### src/rtl/mem_port_arbiter.sv
// mem_port_arbiter: two-port (fetch / data) arbiter onto a single-cycle shared RAM.
// Optional starvation guard for fetch is enabled by defining MEM_ARB_STARVE_GUARD_EN.
`default_nettype none

module mem_port_arbiter #(
    parameter int AW         = 8,
    parameter int STARVE_MAX = 4
) (
    input  logic          clock,
    input  logic          clear,
    input  logic          if_req,
    input  logic [AW-1:0] if_addr,
    output logic          if_gnt,
    output logic          if_rvalid,
    output logic [31:0]   if_rdata,
    input  logic          dm_req,
    input  logic          dm_we,
    input  logic [AW-1:0] dm_addr,
    input  logic [31:0]   dm_wdata,
    input  logic [2:0]    dm_func3,
    output logic          dm_gnt,
    output logic          dm_rvalid,
    output logic [31:0]   dm_rdata,
    output logic [AW-1:0] mem_addr,
    output logic [31:0]   mem_din,
    output logic          mem_wren,
    output logic [2:0]    mem_func3,
    input  logic [31:0]   mem_dout,
    output logic          if_stall,
    output logic          dm_stall
);

    typedef enum logic [1:0] {
        OWN_NONE = 2'd0,
        OWN_IF   = 2'd1,
        OWN_DM   = 2'd2
    } owner_e;

    owner_e owner_q;
    owner_e owner_d;
    logic   force_fetch;

    if (STARVE_MAX < 1 || STARVE_MAX > 15) begin : g_bad_starve_max
        $error("mem_port_arbiter: STARVE_MAX must be in 1..15");
    end

`ifdef MEM_ARB_STARVE_GUARD_EN
    localparam logic [3:0] STARVE_LIM = 4'(STARVE_MAX);

    logic [3:0] starve_q;
    logic [3:0] starve_d;

    assign force_fetch = (starve_q == STARVE_LIM);

    // A denied fetch counts regardless of what the winning data access was.
    always_comb begin
        starve_d = 4'd0;
        if (if_req && !if_gnt) begin
            starve_d = (starve_q == STARVE_LIM) ? STARVE_LIM : starve_q + 4'd1;
        end
    end

    always_ff @(posedge clock) begin
        if (clear) begin
            starve_q <= 4'd0;
        end else begin
            starve_q <= starve_d;
        end
    end
`else
    assign force_fetch = 1'b0;
`endif

    assign if_gnt   = !clear && if_req && (!dm_req || force_fetch);
    assign dm_gnt   = !clear && dm_req && !if_gnt;
    assign if_stall = if_req && !if_gnt;
    assign dm_stall = dm_req && !dm_gnt;

    always_comb begin
        mem_addr  = '0;
        mem_din   = 32'd0;
        mem_wren  = 1'b0;
        mem_func3 = 3'd0;
        if (if_gnt) begin
            mem_addr = if_addr;
        end else if (dm_gnt) begin
            mem_addr  = dm_addr;
            mem_din   = dm_wdata;
            mem_wren  = dm_we;
            mem_func3 = dm_func3;
        end
    end

    // Writes return nothing, so only reads claim the next cycle's read data.
    always_comb begin
        owner_d = OWN_NONE;
        if (if_gnt) begin
            owner_d = OWN_IF;
        end else if (dm_gnt && !dm_we) begin
            owner_d = OWN_DM;
        end
    end

    always_ff @(posedge clock) begin
        if (clear) begin
            owner_q <= OWN_NONE;
        end else begin
            owner_q <= owner_d;
        end
    end

    assign if_rvalid = !clear && (owner_q == OWN_IF);
    assign dm_rvalid = !clear && (owner_q == OWN_DM);
    assign if_rdata  = if_rvalid ? mem_dout : 32'd0;
    assign dm_rdata  = dm_rvalid ? mem_dout : 32'd0;

endmodule

`default_nettype wire

### config.mk
export PLATFORM = asap7
export DESIGN_NAME = mem_port_arbiter
export DESIGN_NICKNAME = d
export VERILOG_FILES = /design/src/rtl/mem_port_arbiter.sv
export SDC_FILE = /design/constraint.sdc
export NUM_CORES = 1
export LEC_CHECK = 0
export ABC_AREA = 1
export BUFFER_PORTS_ARGS = -buffer_cell BUFx3_ASAP7_75t_R
export CAP_MARGIN = 5
export CORE_MARGIN = 2
export CORE_UTILIZATION = 32
export CORNER = TC
export DETAILED_ROUTE_END_ITERATION = 7
export PLACE_DENSITY = 0.8
export SLEW_MARGIN = 20
export SYNTH_ARGS = -nofsm -noshare
export SYNTH_HDL_FRONTEND = slang
export SYNTH_SLANG_ARGS = --single-unit
### constraint.sdc
# times in ps, capacitances in fF
create_clock -name clock -period 180 [get_ports clock]
set_input_delay 36 -clock clock [delete_from_list [all_inputs] [get_ports clock]]
set_output_delay 36 -clock clock [all_outputs]
set_load 0.5 [all_outputs]
==> results of run 1 <==
worst max-delay path, cell delays in order (launching register included):
cell and delay, ps:
DFFHQNx1 58, BUFx6f 33, AND4x2 41, BUFx3 18
stage by stage:
step	hold slack, ps	cells	TNS, ps
3_5_place_dp	61.7	415	-1607
5_1_grt	26.0	428	-3362
3_3_place_gp	61.2	415	-1536
4_1_cts	26.5	422	-2886
2_1_floorplan	43.2	170	-272
6_report	26.1	428	-3069
final cells by class:
class                           count  share of cell area (%)
Timing Repair Buffer              228                    55.0
Inverter                           15                    2.16
Timing Repair inverter              1                   0.216
Multi-Input combinational cell    123                    36.7
Clock buffer                        3                   0.539
Sequential cell                     2                    1.44
Tap cell                           56                    4.02
layer usage:
metal | vias up | part of all wire, %
M7 | - | 0
M6 | 0 | 0
M5 | 0 | 9.9
M4 | 69 | 29
M3 | 298 | 34
M2 | 1380 | 27
M1 | 1044 | -
repair_timing:
action,in CTS,in global routing
setup endpoints to repair,111,77
setup buffers,1,3
gates cloned,3,3
gates resized for setup,23,14
pin swaps,2,4
worst paths after layout:
| check | to | depth (start not counted) | startpoint |
|---|---|---|---|
| max | if_rdata[28] | 3 | owner_q[1] |
| min | owner_q[1] | 3 | dm_we |
cells in the final DEF, fill, tap and decap left out:
master and n:
BUFx6f 16, AND3x4 2, BUFx4f 1, BUFx24 1, NAND3x2 9, NOR2x1 1
AND3x1 37, BUFx12f 6, DFFHQNx1 2, BUFx2 3, BUFx3 204, AND4x2 60
AND2x2 2, INVx4 2, INVx2 2, INVx11 1, INVx1 11, AND4x1 4
OAI21x1 8
cell usage after synthesis (all sizes together):
master  count
NAND3       9
AND4       64
INV        15
AND3       39
OAI21       8
AND2        2
BUF        30
DFFHQN      2
NOR2        1
report_power, final:
part           internal (mW)  switching [mW]
Sequential            0.0139        0.000497
Clock                 0.0166         0.00740
Combinational          0.103          0.0679
kinds of logic after synthesis:
| group | count (synthesis) | share of synthesized area, % |
|---|---|---|
| AOI/OAI and AO/OA | 8 | 4.64 |
| buffers and inverters | 45 | 23.8 |
| and+or+nand+nor | 115 | 68.6 |
| DFF | 2 | 2.90 |
==> impl_metrics.env, run 1 <==
export IMPL_status="finished, violations left"
export IMPL_violations="setup timing"
export IMPL_synth_nets=258
export IMPL_place_area_um2=37.9
export IMPL_yosysTopAreaCell="AND4x2"
export IMPL_use_m4_pct=13.7
export IMPL_start_util_pct=34.0
export IMPL_drv_cap=0
export IMPL_synth_cells=170
export IMPL_clock_sinks=2
export IMPL_max_slew_margin_pct=83.5
export IMPL_numPortBuffers=201
export IMPL_drc=0
export IMPL_drive_gt1_share_pct=83.1
export IMPL_tightest_slew_ps=52.9
export IMPL_die_area_um2=142
export IMPL_ant_nets=0
export IMPL_grt_busiest_layer="M2"
export IMPL_die_h_um=11.9
export IMPL_largest_register_ff_count=2
export IMPL_vias=2791
export IMPL_total_power_mw=0.209
export IMPL_fin_crit_sh_pct=128
export IMPL_arrival_ps=194
export IMPL_numCtsBuffers=3
export IMPL_ctsRootBufferMaster="BUFx2"
export IMPL_finalNetCount=462
export IMPL_rsz0062_at_grt="yes"
export IMPL_antenna_cells=0
export IMPL_vias_per_cell=6.52
export IMPL_largest_register="owner_q"
export IMPL_finalWeightedCongestion=0.606
export IMPL_final_util_pct=68.5
export IMPL_finalSetupViolCount=69
export IMPL_startpoint_type="flip-flop"
export IMPL_syn_area_um2=20.1
export IMPL_routed_wl_um=1130
export IMPL_slew_violations=0
export IMPL_m2_length_um=299
export IMPL_drt_pass1_iter_count=3
export IMPL_grt_usage_pct=9.07
export IMPL_pre_cts_slack_ps=-19.7
export IMPL_hp_class="in -> reg"
export IMPL_grt_pass1_vias=2679
export IMPL_irDropWorstVdd_mv=2.01
export IMPL_gr_usage_m3_pct=13.4
export IMPL_cts_tree="done"
export IMPL_fmax_ghz=4.35
export IMPL_io_pins=202
export IMPL_multi_input_area_um2=14.9
export IMPL_crit_fanout=33
export IMPL_finish_instance_area_um2=40.6
export IMPL_fillers=323
export IMPL_p_leak_nw=52.3
export IMPL_ys_warn_count=1
export IMPL_grt_overflow_total=0
export IMPL_hold_viol_final=0
export IMPL_final_setup_worst_slack_ps=-49.8
export IMPL_wl_m4_um=331
export IMPL_regArea_um2=0.583
export IMPL_synth_area_top_cells="AND4x2, AND3x1, NAND3x2"
export IMPL_synth_seq_cells=2
export IMPL_grt_pass1_wl_um=1580
export IMPL_drt_iter0_drc=61
export IMPL_cts_hold_buf=0
export IMPL_synth_top_cell_area_share_pct=34.8
export IMPL_post_drt_wl_per_cell_um=2.63
export IMPL_rows=28
export IMPL_core_area_um2=59.2
export IMPL_avgSynthCellArea_um2=0.118
export IMPL_use_m2_pct=13.8
export IMPL_worstPathRequired_ps=144
export IMPL_power_density_mw_per_mm2=5150
export IMPL_cts_clk_slew_worst_paths_ps=7
export IMPL_fp_dieW_um=11.9
export IMPL_top_regs="owner_q (2)"
export IMPL_areaGrowthSynthToFinish_pct=102
export IMPL_path_class="reg -> out"
export IMPL_grt_max_degree=39
export IMPL_wl_m3_um=383
export IMPL_hpwl_um=940
export IMPL_cts_max_level=1
export IMPL_min_period_ps=230
export IMPL_cts_buffer_depth=2
export IMPL_synth_distinct_cells=17
export IMPL_crit_path_end_kind="output port"
export IMPL_seq_area_frac_synth_pct=2.90
Note: power is estimated with default switching activity, not from simulation.
==> run 2: changes to the inputs <==
--- a/config.mk
+++ b/config.mk
@@ -6,12 +6,13 @@
 export NUM_CORES = 1
 export LEC_CHECK = 0
 export ABC_AREA = 1
-export BUFFER_PORTS_ARGS = -buffer_cell BUFx3_ASAP7_75t_R
+export BUFFER_PORTS_ARGS = -buffer_cell BUFx2_ASAP7_75t_R
 export CAP_MARGIN = 5
 export CORE_MARGIN = 2
 export CORE_UTILIZATION = 32
 export CORNER = TC
 export DETAILED_ROUTE_END_ITERATION = 7
+export GPL_TIMING_DRIVEN = 0
 export PLACE_DENSITY = 0.8
 export SLEW_MARGIN = 20
 export SYNTH_ARGS = -nofsm -noshare
==> run 2 against run 1 <==
Compared with the run above: the run still ends with setup timing unresolved; sequential share of layout area about the same; power increased by 11%; final cell count increased by 5.1%; sequential power increased by 6%; setup slack got worse by 14 ps; non-clock buffer count increased by 23; critical path type unchanged; largest power group unchanged.
==> impl_metrics.env, run 2 (synthesis results as in run 1) <==
export IMPL_status="finished, violations left"
export IMPL_violations="setup timing"
export IMPL_seq_power_share_pct=6.6
export IMPL_largest_register="owner_q"
export IMPL_fp_dieW_um=11.9
export IMPL_crit_path_end_kind="output port"
export IMPL_final_setup_worst_slack_ps=-63.8
export IMPL_vias_per_cell=6.42
export IMPL_total_power_mw=0.232
export IMPL_hpwl_um=955
export IMPL_switchingPower_mw=0.0846
export IMPL_largest_register_ff_count=2
export IMPL_top_regs="owner_q (2)"
export IMPL_max_slew_margin_pct=86.0
export IMPL_irDropWorstVdd_mv=1.58
export IMPL_vias=2888
export IMPL_startpoint_type="flip-flop"
export IMPL_slowest_stage="DFFHQNx2"
export IMPL_drt_iter0_drc=44
export IMPL_arrival_ps=208
export IMPL_cp_top_family="flip-flops"
export IMPL_wl_m3_um=452
export IMPL_worst_path_stages=4
export IMPL_grt_overflow_total=0
export IMPL_path_buf_inv=3
export IMPL_p_leak_nw=56.7
export IMPL_fin_crit_sh_pct=135
export IMPL_cts_clk_slew_worst_paths_ps=9
export IMPL_cts_tree="done"
export IMPL_die_h_um=11.9
export IMPL_drv_cap=0
export IMPL_tightest_slew_ps=44.7
export IMPL_ant_nets=0
export IMPL_power_frac_clock_pct=10.8
export IMPL_hp_class="in -> reg"
export IMPL_clock_sinks=2
export IMPL_start_util_pct=34.0
export IMPL_drive_gt1_share_pct=84.8
export IMPL_core_area_um2=59.2
export IMPL_final_util_pct=74.5
export IMPL_ctsRootBufferMaster="BUFx2"
export IMPL_finalNetCount=484
export IMPL_final_cell_mix="BUFx3, BUFx2, AND4x2"
export IMPL_post_drt_wl_per_cell_um=2.68
export IMPL_routed_wl_um=1210
export IMPL_cts_max_level=1
export IMPL_worstPathRequired_ps=144
export IMPL_path_class="reg -> out"
export IMPL_drc=0
export IMPL_slew_violations=0
export IMPL_internal_power_mw=0.147
export IMPL_switching_share_pct=36.5
export IMPL_m2_length_um=322
export IMPL_die_area_um2=142
export IMPL_grt_pass1_wl_um=1720
export IMPL_max_stage_delay_ps=74
export IMPL_fmax_ghz=4.10
export IMPL_numCtsBuffers=3
export IMPL_cts_buffer_depth=2
export IMPL_setup_tns_ps=-4780
export IMPL_grt_usage_pct=9.71
export IMPL_finalWeightedCongestion=0.613
export IMPL_power_density_mw_per_mm2=5260
export IMPL_drt_pass1_iter_count=3
export IMPL_grt_max_degree=11
export IMPL_areaGrowthSynthToFinish_pct=119
export IMPL_final_common_cell="BUFx3"
export IMPL_holdPathStages=3
export IMPL_wl_m4_um=341
export IMPL_io_pins=202
export IMPL_grt_pass1_vias=3000
export IMPL_hold_viol_final=0
export IMPL_rsz0062_at_grt="yes"
export IMPL_crit_path_cell_trace="INVx3 -> BUFx6f -> AND4x2 -> BUFx3"
export IMPL_min_period_ps=244
export IMPL_rows=28
export IMPL_crit_fanout=10
export IMPL_numPortBuffers=201
export IMPL_finalSetupViolCount=110
export IMPL_antenna_cells=0
export IMPL_combinationalPowerShare_pct=82.7
==> run 2: power groups by stage <==
| stage | sequential (mW) | clock [mW] | combinational [mW] |
|---|---|---|---|
| floorplan | 0.0150 | 0 | 0.0768 |
| detailed placement | 0.0152 | 0 | 0.146 |
| CTS | 0.0153 | 0.0237 | 0.182 |
| global route | 0.0154 | 0.0260 | 0.199 |
| finish | 0.0153 | 0.0249 | 0.192 |
| global placement | 0.0152 | 0 | 0.146 |
==> run 2: per-layer routing <==
metal,track usage [%],vias to the layer above,part of all wire (%)
M7,0,-,0
M6,0,0,0
M5,4.02,0,7.5
M4,13.2,84,28
M3,16.3,312,37
M2,15.2,1404,27
M1,-,1088,-
==> run 2: final timing paths <==
| path | from | to | slack [ps] |
|---|---|---|---|
| hold / removal | dm_we | owner_q[1] | 25 |
| setup / recovery | owner_q[0] | if_rdata[16] | -64 |
==> run 2: what timing repair did <==
action,CTS,global route
endpoints found under the setup margin,112,112
resized for setup,153,37
setup buffers,7,6
pin swaps,9,7
gates cloned,9,2
hold buffers,0,0
==> run 2: layout make-up <==
class	count	area [um2]
sequential	2	0.612
multi-input combinational	123	14.9
inverter	15	0.875
fill	291	15.1
clock buffer	3	0.219
timing repair buffer	222	20.4
tap	56	1.63
buffer	29	5.48
==> run 2: stage by stage <==
step / setup WS [ps] / cell area (um2) / std cells / hold WS (ps)
global placement: -36.1 / 36.8 / 427 / 62.1
detailed placement: -36.8 / 36.8 / 427 / 61.9
global route: -70.6 / 44.1 / 450 / 26.0
CTS: -64.4 / 42.8 / 446 / 25.4
floorplan: -4.92 / 20.5 / 170 / 43.2
finish: -63.8 / 44.1 / 450 / 25.0
==> run 3: changes to the inputs <==
--- a/config.mk
+++ b/config.mk
@@ -8,12 +8,15 @@
 export ABC_AREA = 1
 export BUFFER_PORTS_ARGS = -buffer_cell BUFx2_ASAP7_75t_R
 export CAP_MARGIN = 5
+export CELL_PAD_IN_SITES_DETAIL_PLACEMENT = 1
+export CELL_PAD_IN_SITES_GLOBAL_PLACEMENT = 1
 export CORE_MARGIN = 2
-export CORE_UTILIZATION = 32
+export CORE_UTILIZATION = 20
 export CORNER = TC
 export DETAILED_ROUTE_END_ITERATION = 7
 export GPL_TIMING_DRIVEN = 0
-export PLACE_DENSITY = 0.8
+export MAX_ROUTING_LAYER = M5
+export PLACE_DENSITY_LB_ADDON = 0.1
 export SLEW_MARGIN = 20
 export SYNTH_ARGS = -nofsm -noshare
 export SYNTH_HDL_FRONTEND = slang
==> run 3 against run 2 <==
Compared with the run above: maximum frequency rose by 0.17%; the flow still finishes with violations (setup timing); sequential share of layout area hardly changed; worst hold slack better by 0.35 ps; count of clock-buffer cells in the layout unchanged; setup slack improved by 0.41 ps; sequential power hardly changed; first-iteration DRC count is 55% lower; power is 1.6% lower; sequential cell count stayed put; core utilization is 29 points lower; wire length up 2.0%.
==> impl_metrics.env, run 3 (synthesis results as in run 1) <==
export IMPL_drv_cap=0
export IMPL_stdcell_count=467
export IMPL_grt_max_degree=11
export IMPL_vias_per_cell=6.12
export IMPL_hold_viol_final=0
export IMPL_setup_tns_ps=-4311
export IMPL_worst_path_stages=4
export IMPL_cts_max_level=1
export IMPL_hp_class="in -> reg"
export IMPL_power_frac_clock_pct=10.4
export IMPL_path_class="reg -> out"
export IMPL_crit_fanout=7
export IMPL_startpoint_type="flip-flop"
export IMPL_antenna_cells=0
export IMPL_internal_power_mw=0.146
export IMPL_fin_crit_sh_pct=135
export IMPL_arrival_ps=207
export IMPL_regArea_um2=0.612
export IMPL_p_leak_nw=55.4
export IMPL_max_slew_margin_pct=86.4
export IMPL_rows=36
export IMPL_slew_violations=0
export IMPL_grt_pass1_vias=2913
export IMPL_largest_register_ff_count=2
export IMPL_final_setup_worst_slack_ps=-63.4
export IMPL_ctsRootBufferMaster="BUFx2"
export IMPL_final_cell_mix="BUFx2, BUFx3, AND4x2"
export IMPL_rsz0062_at_grt="yes"
export IMPL_holdPathStages=3
export IMPL_tightest_slew_ps=43.6
export IMPL_grt_pass1_wl_um=1750
export IMPL_multi_input_area_um2=14.9
export IMPL_min_period_ps=243
export IMPL_top_regs="owner_q (2)"
export IMPL_path_buf_inv=3
export IMPL_final_common_cell="BUFx2"
export IMPL_grt_usage_pct=9.20
export IMPL_die_h_um=14.0
export IMPL_post_drt_wl_per_cell_um=2.64
export IMPL_crit_path_cell_trace="INVx4 -> BUFx3 -> AND4x2 -> BUFx2"
export IMPL_power_density_mw_per_mm2=5150
export IMPL_cts_tree="done"
export IMPL_ant_nets=0
export IMPL_cp_top_family="flip-flops"
export IMPL_largest_register="owner_q"
export IMPL_drt_pass1_iter_count=2
export IMPL_drt_iter0_drc=20
export IMPL_finalNetCount=485
export IMPL_combinationalPowerShare_pct=82.9
export IMPL_slowest_stage="DFFHQNx2"
export IMPL_numCtsBuffers=3
export IMPL_worstPathRequired_ps=144
export IMPL_die_area_um2=197
export IMPL_crit_path_end_kind="output port"
export IMPL_io_pins=202
export IMPL_drc=0
export IMPL_seq_power_share_pct=6.7
export IMPL_fmax_ghz=4.11
export IMPL_finalWeightedCongestion=0.596
export IMPL_finalSetupViolCount=96
export IMPL_numPortBuffers=201
export IMPL_fp_dieW_um=14.0
export IMPL_status="finished, violations left"
export IMPL_cts_buffer_depth=2
export IMPL_place_inst=443
export IMPL_drive_gt1_share_pct=84.8
export IMPL_hpwl_um=1040
export IMPL_start_util_pct=20.8
export IMPL_cts_hold_buf=0
export IMPL_violations="setup timing"
export IMPL_switching_share_pct=35.9
export IMPL_pre_cts_slack_ps=-41.2
export IMPL_areaGrowthSynthToFinish_pct=120
export IMPL_clock_sinks=2
export IMPL_fillers=738
export IMPL_cts_clk_slew_worst_paths_ps=7
export IMPL_max_stage_delay_ps=74
export IMPL_grt_overflow_total=0
export IMPL_vias=2858
export IMPL_routed_wl_um=1230
export IMPL_switchingPower_mw=0.0818
export IMPL_core_area_um2=96.6
export IMPL_irDropWorstVdd_mv=1.33
[run 3: cell count changes in the layout (fill, tap and decap cells not counted), sizes merged]
| cell | change |
|---|---|
| BUF | +1 |
[run 3: path summary, 6_finish.rpt]
check / from / to
setup / recovery: owner_q[0] / if_rdata[23]
hold / removal: dm_we / owner_q[1]
[run 3: repair_timing]
action,in CTS,in global routing
gates cloned,6,1
pin swaps,13,7
gates resized for setup,149,9
endpoints found under the setup margin,112,111
setup buffers,14,2
[run 3: worst min-delay path: stages]
cell and delay, ps:
BUFx2 14, INVx1 6, AND3x1 14
[run 3: area by class of cell]
cell class	instances	area share, %
Timing Repair Buffer	223	45.5
Multi-Input combinational cell	123	33.6
Buffer	29	12.4
Tap cell	72	4.74
Inverter	15	1.97
Sequential cell	2	1.38
Clock buffer	3	0.494
[run 3: power groups by stage]
stage,logic (mW),registers [mW],clock network (mW)
3_5_place_dp,0.148,0.0153,0
2_1_floorplan,0.0768,0.0150,0
6_report,0.189,0.0153,0.0237
5_1_grt,0.197,0.0154,0.0255
4_1_cts,0.187,0.0153,0.0241
3_3_place_gp,0.148,0.0152,0
[run 3: metrics by stage]
step / util [%] / cell area (um2) / power (mW) / hold WS [ps]
finish: 45.9 / 44.3 / 0.228 / 25.4
global route: 45.9 / 44.3 / 0.238 / 26.7
CTS: 45.3 / 43.8 / 0.227 / 25.1
detailed placement: 38.6 / 37.3 / 0.163 / 62.2
global placement: 38.6 / 37.3 / 0.163 / 61.6
floorplan: - / 20.5 / 0.0918 / 43.2
[run 3: metal layers]
| layer | up-vias | share of wire [%] | GRT usage [%] | wire [um] |
|---|---|---|---|---|
| M2 | 1392 | 31 | 12.1 | 379 |
| M1 | 1092 | - | - | - |
| M5 | 0 | 14 | 5.17 | 171 |
| M7 | - | 0 | - | 0 |
| M3 | 247 | 42 | 13.0 | 518 |
| M4 | 127 | 13 | 4.77 | 162 |
| M6 | 0 | 0 | - | 0 |
